$ cat config.mk
export PLATFORM = ihp-sg13g2
export DESIGN_NAME = id_scanner
export DESIGN_NICKNAME = d
export VERILOG_FILES = /design/src/rtl/id_scanner.sv
export SDC_FILE = /design/constraint.sdc
export NUM_CORES = 1
export LEC_CHECK = 0
export BUFFER_PORTS_ARGS = -buffer_cell sg13g2_buf_2
export CORE_MARGIN = 22
export CORE_UTILIZATION = 45
export CTS_CLUSTER_DIAMETER = 200
export DETAILED_ROUTE_END_ITERATION = 16
export GPL_ROUTABILITY_DRIVEN = 0
export PLACE_DENSITY = 0.68
export SYNTH_ARGS = -nofsm -noshare
export SYNTH_HDL_FRONTEND = slang
export SYNTH_SLANG_ARGS = --single-unit
$ cat constraint.sdc
create_clock -name clk -period 1.6 [get_ports clk]
set_input_delay 0.16 -clock clk [delete_from_list [all_inputs] [get_ports clk]]
set_output_delay 0.16 -clock clk [all_outputs]
set_load 0.05 [all_outputs]
$ cat src/rtl/id_scanner.sv
// ---------------------------------------------------------------------------
// id_scanner
// Streaming identifier tokenizer. One character is consumed per cycle with
// char_valid=1. Letter-led runs of letters/digits form tokens; a separator
// closes the token and reports its length, whether it ended in a digit, and
// bumps a running token counter. The legacy `match` flag (digit inside a
// letter-led token) is preserved.
//
// Parameters
//   CHAR_W    character width (ASCII classes)
//   MAX_LEN   maximum token length, 0 = unlimited (length saturates)
//   LEN_W     width of the length counter / tok_len
//   CNT_W     width of tok_cnt
//   ALLOW_US  1: '_' counts as a letter
//   STRICT    1: runs starting with a digit are discarded up to a separator
//
// Ports
//   clk            clock, rising edge
//   rst_n          asynchronous active-low reset
//   char           input character
//   char_valid     char is consumed this cycle
//   clr_cnt        synchronous clear of tok_cnt
//   match          digit accepted inside a letter-led token
//   tok_done       one-cycle pulse, a token ended on a separator
//   tok_len        length of the last completed token (held)
//   tok_digit_end  last completed token ended in a digit (held)
//   ovf            one-cycle pulse, token exceeded MAX_LEN
//   tok_cnt        number of tok_done pulses, wrapping
// ---------------------------------------------------------------------------
module id_scanner #(
    parameter int CHAR_W   = 8,
    parameter int MAX_LEN  = 16,
    parameter int LEN_W    = 5,
    parameter int CNT_W    = 16,
    parameter int ALLOW_US = 0,
    parameter int STRICT   = 0
) (
    input  logic              clk,
    input  logic              rst_n,
    input  logic [CHAR_W-1:0] char,
    input  logic              char_valid,
    input  logic              clr_cnt,
    output logic              match,
    output logic              tok_done,
    output logic [LEN_W-1:0]  tok_len,
    output logic              tok_digit_end,
    output logic              ovf,
    output logic [CNT_W-1:0]  tok_cnt
);

    typedef enum logic [2:0] {
        ST_IDLE  = 3'd0,
        ST_ALPHA = 3'd1,
        ST_DIGIT = 3'd2,
        ST_SKIP  = 3'd3,
        ST_OVF   = 3'd4
    } state_t;

    state_t             state_r;
    state_t             state_nxt_s;
    logic [LEN_W-1:0]   len_r;
    logic [LEN_W-1:0]   len_nxt_s;
    logic [LEN_W-1:0]   len_inc_s;
    logic               limit_hit_s;
    logic               match_r;
    logic               match_nxt_s;
    logic               done_r;
    logic               done_nxt_s;
    logic               ovf_r;
    logic               ovf_nxt_s;
    logic [LEN_W-1:0]   tok_len_r;
    logic [LEN_W-1:0]   tok_len_nxt_s;
    logic               tde_r;
    logic               tde_nxt_s;
    logic [CNT_W-1:0]   cnt_r;
    logic [CNT_W-1:0]   cnt_nxt_s;
    logic               is_letter_s;
    logic               is_digit_s;
    logic               is_us_s;
    logic               is_l_s;
    logic               is_sep_s;

    // Character classification into letter (L), digit (D) and separator (S).
    always_comb begin
        is_letter_s = ((char >= CHAR_W'(65)) && (char <= CHAR_W'(90))) ||
                      ((char >= CHAR_W'(97)) && (char <= CHAR_W'(122)));
        is_digit_s  = (char >= CHAR_W'(48)) && (char <= CHAR_W'(57));
        is_us_s     = (ALLOW_US != 0) && (char == CHAR_W'(95));
        is_l_s      = is_letter_s || is_us_s;
        is_sep_s    = !(is_l_s || is_digit_s);
    end

    // Length helpers: saturating increment (only matters when MAX_LEN=0)
    // and the overflow limit test.
    always_comb begin
        if (len_r == {LEN_W{1'b1}}) begin
            len_inc_s = len_r;
        end else begin
            len_inc_s = len_r + LEN_W'(1);
        end
        limit_hit_s = (MAX_LEN != 0) && (len_r == LEN_W'(MAX_LEN));
    end

    // Next-state and next-output logic of the token FSM.
    always_comb begin
        state_nxt_s   = state_r;
        len_nxt_s     = len_r;
        match_nxt_s   = 1'b0;
        done_nxt_s    = 1'b0;
        ovf_nxt_s     = 1'b0;
        tok_len_nxt_s = tok_len_r;
        tde_nxt_s     = tde_r;
        if (char_valid) begin
            case (state_r)
                ST_IDLE: begin
                    if (is_l_s) begin
                        state_nxt_s = ST_ALPHA;
                        len_nxt_s   = LEN_W'(1);
                    end else if (is_digit_s) begin
                        state_nxt_s = (STRICT != 0) ? ST_SKIP : ST_IDLE;
                    end else begin
                        state_nxt_s = ST_IDLE;
                    end
                end
                ST_ALPHA, ST_DIGIT: begin
                    // Limit test comes first: an over-long token never matches.
                    if (!is_sep_s && limit_hit_s) begin
                        state_nxt_s = ST_OVF;
                        ovf_nxt_s   = 1'b1;
                    end else if (is_l_s) begin
                        state_nxt_s = ST_ALPHA;
                        len_nxt_s   = len_inc_s;
                    end else if (is_digit_s) begin
                        state_nxt_s = ST_DIGIT;
                        len_nxt_s   = len_inc_s;
                        match_nxt_s = 1'b1;
                    end else begin
                        state_nxt_s   = ST_IDLE;
                        done_nxt_s    = 1'b1;
                        tok_len_nxt_s = len_r;
                        tde_nxt_s     = (state_r == ST_DIGIT);
                    end
                end
                ST_SKIP, ST_OVF: begin
                    if (is_sep_s) begin
                        state_nxt_s = ST_IDLE;
                    end else begin
                        state_nxt_s = state_r;
                    end
                end
                default: begin
                    state_nxt_s = ST_IDLE;
                end
            endcase
        end else begin
            state_nxt_s = state_r;
        end
    end

    // Token counter: clear wins over hold, but a coincident token still counts.
    always_comb begin
        if (clr_cnt) begin
            cnt_nxt_s = done_nxt_s ? CNT_W'(1) : {CNT_W{1'b0}};
        end else if (done_nxt_s) begin
            cnt_nxt_s = cnt_r + CNT_W'(1);
        end else begin
            cnt_nxt_s = cnt_r;
        end
    end

    // State and output registers.
    always_ff @(posedge clk or negedge rst_n) begin
        if (!rst_n) begin
            state_r   <= ST_IDLE;
            len_r     <= {LEN_W{1'b0}};
            match_r   <= 1'b0;
            done_r    <= 1'b0;
            ovf_r     <= 1'b0;
            tok_len_r <= {LEN_W{1'b0}};
            tde_r     <= 1'b0;
            cnt_r     <= {CNT_W{1'b0}};
        end else begin
            state_r   <= state_nxt_s;
            len_r     <= len_nxt_s;
            match_r   <= match_nxt_s;
            done_r    <= done_nxt_s;
            ovf_r     <= ovf_nxt_s;
            tok_len_r <= tok_len_nxt_s;
            tde_r     <= tde_nxt_s;
            cnt_r     <= cnt_nxt_s;
        end
    end

    assign match         = match_r;
    assign tok_done      = done_r;
    assign tok_len       = tok_len_r;
    assign tok_digit_end = tde_r;
    assign ovf           = ovf_r;
    assign tok_cnt       = cnt_r;

endmodule

# == Yosys cells after proc, flatten, opt, wreduce, memory -nomap -nowiden ==
# Index checks and enable logic that the tools add are counted.
# classes
eq_ne,10
magnitude_cmp,6
addsub,2
n_reduce_logical,14
n_mux,28
bitwise_logic,3
# ops
op,n
16-bit 2-to-1 mux,2
5-bit 2-to-1 mux,5
"16-bit by 1-bit adder with 16-bit output, second input constant",1
"8-bit by 7-bit >= comparator with 1-bit output, second input constant",2
"8-bit by 7-bit <= comparator with 1-bit output, second input constant",2
1-bit 2-to-1 mux,15
"5-bit == test, second input constant",2
5-bit one-hot mux with 2 select lines,1
5-bit AND reduction,2
3-bit one-hot mux with 3 select lines,1
"8-bit by 6-bit >= comparator with 1-bit output, second input constant",1
"8-bit by 6-bit <= comparator with 1-bit output, second input constant",1
"3-bit by 2-bit == test with 1-bit output, second input constant",2
3-bit 2-to-1 mux,2
"2-bit != test, second input constant",3
"5-bit by 1-bit adder with 5-bit output, second input constant",1
1-bit logical AND,4
2-bit 2-to-1 mux,2
2-bit nonzero test,2
2-bit OR reduction,2
"3-bit by 1-bit == test with 1-bit output, second input constant",1
"3-bit == test, second input constant",1
3-bit logical NOT,1
"3-bit != test, second input constant",1
3 further kinds,6
# word_totals
output_inout_bits,25
in_bits,12
ff_bits,33
wordCells,71

# == Depth between registers and ports, before layout ==
# Gate-level depths: netlist of the first run.
# depth
depth_word,10
mapped_depth,7
depth_no_buf,5

# == Worst setup path after synthesis of the first run ==
# No wires, ideal clock.
# synth_timing
path_type,register to register
start,register cnt_r[1] (netlist: tok_cnt[1])
end,register cnt_r[15] (netlist: tok_cnt[15])
path_stages_with_launch,6
synth_period_minus_slack_ns,1.395
setup_ns,0.122
arrival_time_ns,1.273
slack_ns,0.205
required_time_ns,1.478
n_path_buf,0
path_cell_list,dfrbpq_1 -> and4_2 -> nand4_1 -> or4_1 -> nor3_1 -> mux2_1
# synth_via
elab_chain_cells,3
# synth_rtl
element,line,rtl
start: declaration,75,logic [CNT_W-1:0] cnt_r;
start signal: assignment,181,cnt_r <= {CNT_W{1'b0}};
start signal: assignment,190,cnt_r <= cnt_nxt_s;
16-bit by 1-bit adder with 16-bit output,165,cnt_nxt_s = cnt_r + CNT_W'(1);
16-bit 2-to-1 mux,164,end else if (done_nxt_s) begin
16-bit 2-to-1 mux,162,if (clr_cnt) begin
# No other way between the ends. The select of a mux whose other input is x is not followed.
# A chain may end at the register's enable or synchronous reset.

# == Worst setup path after layout of the first run ==
# layout_timing
start,register cnt_r[1] (netlist: tok_cnt[1])
end,register cnt_r[9] (netlist: tok_cnt[9])
# Same word-level chain as after synthesis.

==> flow_metrics.env, run 1 <==
export IMPL_hold_buffers=0
export IMPL_worst_hold_path_type="in2async"
export IMPL_multi_input_area_um2=1520
export IMPL_syn_area_per_cell_um2=16.5
export IMPL_p_comb_share_pct=21.2
export IMPL_wirelength_mm=6.28
export IMPL_swShare_pct=26.4
export IMPL_root_buffer="buf_4"
export IMPL_nWellTaps=0
export IMPL_grt_pass1_vias=1617
export IMPL_overflow=0
export IMPL_rsz0062_at_grt="no"
export IMPL_worst_setup_path_type="reg2reg"
export IMPL_yosysWarningCount=1
export IMPL_start_kind="flip-flop"
export IMPL_pre_cts_ws_ps=129
export IMPL_viasPerCell=6.12
export IMPL_clk_path_buf_depth=2
export IMPL_p_leak_uw=0.222
export IMPL_finalMaxSlewViolations=0
export IMPL_tightest_slew_ps=346
export IMPL_drv_fanout=0
export IMPL_holdWs_ps=187
export IMPL_regArea_um2=1620
export IMPL_ys_seq_area_share_pct=48.5
export IMPL_fin_skew_ps=7.24
export IMPL_p_int_uw=1700
export IMPL_clk_latency_ps=220
export IMPL_cp_top_family="simple AND/OR/NAND/NOR gates"
export IMPL_cts_tree="built"
export IMPL_power_switching_uw=608
export IMPL_numCtsBuffers=9
export IMPL_wl_per_cell_um=24.4
export IMPL_io_buffer_count=36
export IMPL_max_freq_mhz=671
export IMPL_drc=0
export IMPL_core_area_um2=7150
export IMPL_hold_viol_final=0
export IMPL_critPathMaxFanout=8
export IMPL_n_fill_cell=419
export IMPL_htreeDepth=3
export IMPL_setup_viol=0
export IMPL_ir_worst_vdd_mv=3.93
export IMPL_clkPwrFrac_pct=18.6
export IMPL_layout_nets=265
export IMPL_antenna_found_initial=0
export IMPL_rrSetupSlack_ps=110
export IMPL_vias=1580
export IMPL_fin_ws_ps=109
export IMPL_drt_iter0_markers=76
export IMPL_ys_types=33
export IMPL_cap_violations=0
export IMPL_io_pins=37
export IMPL_syn_num_nets=214
export IMPL_crit_required_ps=1700
export IMPL_grt_usage_pct=5.33
export IMPL_cts_setup_buffers=0
export IMPL_cpPeakStageDelay_ps=300
export IMPL_seqPwrFrac_pct=60.2
export IMPL_path_clk_slew_ps=40
export IMPL_slowest_stage="or4_1"
export IMPL_cp_num_buf_inv=1
export IMPL_final_antenna_net_count=0
export IMPL_crit_chain="and4_2, nand4_1, or4_1, buf_1, or3_2, a21oi_1"
export IMPL_end_kind="flip-flop"
export IMPL_cts_sinks=33
export IMPL_relSlewSlack_pct=86.2
export IMPL_netlist_instances=202
export IMPL_fp_dieH_um=130
export IMPL_post_route_min_period_ps=1490
export IMPL_status="completed"
export IMPL_worstPathArrival_ps=1590
export IMPL_drtPass1Iterations=4
export IMPL_power_uw=2310
export IMPL_grt_pass1_wl_mm=10.1
export IMPL_diodes=0
export IMPL_power_density_nw_per_um2=602
export IMPL_hpwl_mm=4.78
export IMPL_dieArea_um2=16900
export IMPL_die_width_um=130
export IMPL_fin_crit_sh_pct=93.2
export IMPL_syn_to_final_growth_pct=14.9
export IMPL_cts_repair_resized=0
export IMPL_synth_area_um2=3330
export IMPL_tns_ps=0
export IMPL_row_count=22
export IMPL_grt_max_degree=9
export IMPL_drive_gt1_share_pct=20.9
export IMPL_synth_seq_cells=33
export IMPL_start_util_pct=46.6
state kept, by name (all words and copies together) (netlist names):
register and count:
state_r 3, tok_cnt 16, tok_done 1, ovf 1
len_r 5, tok_len 5, match 1, tok_digit_end 1
metrics by stage:
step,instances,utilization [%],area (um2)
detailed placement,242,51.2,3660
CTS,258,53.6,3830
global route,258,53.6,3830
finish,258,53.6,3830
global placement,242,51.2,3660
floorplan,202,-,3330
layout make-up:
cell class / count / share of cell area, %
flip-flops and latches: 33 / 42.2
multi-input cells: 143 / 39.6
repair buffers: 53 / 11.9
clock buffers: 9 / 3.41
inverters: 13 / 1.85
clock inverters: 7 / 0.995
worst paths after layout:
kind / startpoint / end / depth (start not counted)
setup / recovery: tok_cnt[1] / tok_cnt[9] / 6
hold / removal: rst_n / state_r[1] / 1
setup reg to reg: tok_cnt[1] / tok_cnt[9] / 6
hold reg to reg: tok_len[4] / tok_len[4] / 1
max in group asynchronous: rst_n / tok_digit_end / 3
min in group clk: char_valid / state_r[1] / 4
power by group through the flow:
stage,Sequential (uW),Combinational [uW],Clock [uW]
floorplan,1490,246,0
global placement,1400,485,0
finish,1390,489,428
detailed placement,1400,487,0
CTS,1390,490,443
global route,1400,530,478
cell usage after synthesis, drive strengths merged:
cell	count	area [um2]
o21ai	15	136
and2	3	27.2
buf	13	129
inv	13	70.8
nand4	5	54.4
and3	1	12.7
nor2	18	131
dfrbpq	33	1620
a221oi	1	14.5
a21o	2	25.4
xor2	1	14.5
or3	7	90.7
nor4	8	87.1
nand2b	6	54.4
or2	1	9.07
nor3	7	70.8
and4	4	59.9
nor2b	7	67.1
xnor2	8	116
a21oi	11	99.8
or4	4	59.9
nand2	9	65.3
mux2	9	163
a22oi	6	65.1
nand3	10	90.7
cells by family (layout without fill, tap and decap cells):
group / count (synthesis) / after routing / share of synthesized area [%]
XOR/XNOR: 9 / 9 / 3.92
buffers and inverters: 26 / 82 / 5.99
flip-flops: 33 / 33 / 48.5
multiplexers: 9 / 9 / 4.90
AO/OA/AOI/OAI: 35 / 35 / 10.2
AND/OR/NAND/NOR: 90 / 90 / 26.4
metal layers:
layer	GRT usage, %	wire, um
Metal2	12.8	3050
Metal3	8.98	3100
Metal5	0	0
Metal4	0	137
placed cells by master, fill, tap and decap left out, types with 10 or more instances in the layout:
cell,Yosys,layout
a21oi_1,11,11
nor2_1,18,18
buf_1,8,13
inv_1,13,20
o21ai_1,15,15
buf_2,2,40
nand3_1,10,10
dfrbpq_1,33,33
Power figures use the tool's default switching activity.
==> run 2: changes to the inputs <==
--- a/config.mk
+++ b/config.mk
@@ -5,13 +5,15 @@
 export SDC_FILE = /design/constraint.sdc
 export NUM_CORES = 1
 export LEC_CHECK = 0
+export ABC_AREA = 1
 export BUFFER_PORTS_ARGS = -buffer_cell sg13g2_buf_2
 export CORE_MARGIN = 22
 export CORE_UTILIZATION = 45
 export CTS_CLUSTER_DIAMETER = 200
 export DETAILED_ROUTE_END_ITERATION = 16
 export GPL_ROUTABILITY_DRIVEN = 0
-export PLACE_DENSITY = 0.68
+export MAX_ROUTING_LAYER = Metal4
+export PLACE_DENSITY = 0.69
 export SYNTH_ARGS = -nofsm -noshare
 export SYNTH_HDL_FRONTEND = slang
 export SYNTH_SLANG_ARGS = --single-unit
==> flow_metrics.env, run 2 <==
export IMPL_numCtsBuffers=9
export IMPL_io_buffer_count=36
export IMPL_htreeDepth=3
export IMPL_synth_seq_cells=33
export IMPL_ys_types=29
export IMPL_io_pins=37
export IMPL_multi_input_area_um2=1120
export IMPL_path_clk_slew_ps=40
export IMPL_start_util_pct=46.0
export IMPL_cp_num_buf_inv=4
export IMPL_largest_reg_flops=16
export IMPL_r2r_cells=9
export IMPL_critPathMaxFanout=7
export IMPL_max_freq_mhz=675
export IMPL_netlist_instances=185
export IMPL_grt_max_degree=9
export IMPL_cts_tree="built"
export IMPL_syn_to_final_growth_pct=18.4
export IMPL_diodes=0
export IMPL_grt_pass1_vias=1415
export IMPL_finalMaxSlewViolations=0
export IMPL_fin_crit_sh_pct=92.6
export IMPL_cpPeakStageDelay_ps=190
export IMPL_drv_fanout=0
export IMPL_crit_chain="inv_1, o21ai_1, a21oi_2, nand4_1, buf_1, inv_1, buf_1, a21oi_1, nor3_1"
export IMPL_seqPwrFrac_pct=64.7
export IMPL_antenna_found_initial=0
export IMPL_drc=0
export IMPL_critical_path_depth=9
export IMPL_power_switching_uw=415
export IMPL_worst_setup_path_type="reg2reg"
export IMPL_swShare_pct=21.2
export IMPL_drt_iter0_markers=71
export IMPL_drtPass1Iterations=4
export IMPL_yosysWarningCount=1
export IMPL_layout_common_cells="buf_2 (38), inv_1 (34), dfrbpq_1 (33)"
export IMPL_synthTopCellsByArea="dfrbpq_1 (55%), nor2_1 (5.4%), inv_1 (5.0%), o21ai_1 (4.9%), nand2_1 (3.9%)"
export IMPL_end_kind="flip-flop"
export IMPL_synth_top_area_share_pct=54.9
export IMPL_holdPathStages=2
export IMPL_p_comb_share_pct=13.8
export IMPL_holdWs_ps=115
export IMPL_tightest_slew_ps=232
export IMPL_worstPathArrival_ps=1570
export IMPL_grt_usage_pct=6.92
export IMPL_yosysMostFrequentCell="dfrbpq_1"
export IMPL_vias=1357
export IMPL_root_buffer="buf_4"
export IMPL_overflow=0
export IMPL_grt_pass1_wl_mm=8.42
export IMPL_post_route_min_period_ps=1480
export IMPL_synthTopCellsByCount="dfrbpq_1 (33), inv_1 (27), nor2_1 (22)"
export IMPL_syn_num_nets=197
export IMPL_wirelength_mm=5.27
export IMPL_worst_hold_path_type="in2reg"
export IMPL_clkPwrFrac_pct=21.5
export IMPL_crit_required_ps=1690
export IMPL_p_leak_uw=0.192
export IMPL_start_kind="flip-flop"
export IMPL_core_area_um2=6400
export IMPL_syn_area_per_cell_um2=15.9
export IMPL_synth_flop_cell="dfrbpq_1"
export IMPL_fp_dieH_um=125
export IMPL_hold_viol_final=0
export IMPL_die_width_um=125
export IMPL_tns_ps=0
export IMPL_drive_gt1_share_pct=22.9
export IMPL_status="completed"
export IMPL_ir_worst_vdd_mv=3.31
export IMPL_hpwl_mm=4.07
export IMPL_rsz0062_at_grt="no"
export IMPL_wl_per_cell_um=21.5
export IMPL_n_fill_cell=386
export IMPL_layout_nets=252
export IMPL_slowest_stage="dfrbpq_1"
export IMPL_fin_skew_ps=7.04
export IMPL_layout_commonest_cell="buf_2"
export IMPL_p_int_uw=1550
export IMPL_viasPerCell=5.54
export IMPL_dieArea_um2=15600
export IMPL_final_util_pct=54.5
export IMPL_cp_top_family="buffers and inverters"
export IMPL_relSlewSlack_pct=90.8
export IMPL_regArea_um2=1620
export IMPL_final_antenna_net_count=0
export IMPL_cts_sinks=33
export IMPL_clk_latency_ps=220
export IMPL_setup_viol=0
export IMPL_synth_area_um2=2950
export IMPL_nWellTaps=0
export IMPL_clk_path_buf_depth=2
export IMPL_row_count=21
export IMPL_cap_violations=0
export IMPL_ys_seq_area_share_pct=54.9
export IMPL_synth_top_cell_by_area="dfrbpq_1"
export IMPL_power_density_nw_per_um2=562
## run 2: changes by cell type in the layout (fill, tap and decap cells not counted), moves of 4 or more
cell      delta
mux2_1       -6
or3_1        -6
nand2b_1     -4
xnor2_1      -7
nand2_1      +7
inv_1       +14
nor3_1       +5
a22oi_1      -5
nor2_1       +4
nor4_1       -6
## run 2: through the flow
step | instances | total power (uW) | worst slack (ps) | cell area [um2]
after global routing | 245 | 2050 | 0.0618 | 3490
after floorplan | 185 | 1460 | 199 | 2950
after detailed placement | 227 | 1550 | 151 | 3300
after CTS | 243 | 1980 | 132 | 3470
final | 245 | 1960 | 118 | 3490
after global placement | 227 | 1550 | 95.0 | 3300
## run 2: logic make-up (layout without fill, tap and decap cells)
| family | after synthesis | count (layout) | synth area share, % |
|---|---|---|---|
| muxes | 3 | 3 | 1.85 |
| AOI/OAI and AO/OA | 32 | 32 | 10.5 |
| buffers and inverters | 33 | 93 | 7.20 |
| xor gates and xnor gates | 1 | 1 | 0.493 |
| and+or+nand+nor | 83 | 83 | 25.1 |
| DFF | 33 | 33 | 54.9 |
## run 2: cell type report
type	instances	share of cell area, %
clock inverters	7	1.09
inverters	28	4.42
repair buffers	49	12.4
clock buffers	9	3.74
multi-input cells	119	32.0
flip-flops and latches	33	46.3
## run 2: path summary, 6_finish.rpt
check                           startpoint           to  slack [ps]
worst max-delay path            state_r[1]  tok_cnt[12]         120
worst max register to register  state_r[1]  tok_cnt[12]         120
worst min-delay path               clr_cnt  tok_cnt[10]         110
min in group asynchronous            rst_n  tok_cnt[15]         190
worst min register to register  tok_len[2]   tok_len[2]         300
max in group asynchronous            rst_n   tok_cnt[0]         990
## run 2: power groups by stage
| stage | registers [uW] | clock network (uW) | logic (uW) |
|---|---|---|---|
| after floorplan | 1350 | 0 | 111 |
| after global placement | 1280 | 0 | 266 |
| after detailed placement | 1280 | 0 | 270 |
| after CTS | 1270 | 435 | 272 |
| after global routing | 1280 | 475 | 297 |
| final | 1270 | 421 | 270 |
## run 2: layer usage
| metal | global-route usage, % | wire length [um] | up-vias |
|---|---|---|---|
| Metal1 | - | - | 758 |
| Metal2 | 12.0 | 2770 | 581 |
| Metal3 | 8.28 | 2400 | 18 |
| Metal4 | 0 | 97 | 0 |
| Metal5 | - | 0 | - |
## run 2: what timing repair did
action | in CTS | in global routing
hold buffers | 0 | 0
endpoints found under the setup margin | 0 | 2
gates resized for setup | 0 | 0
setup buffers | 0 | 2
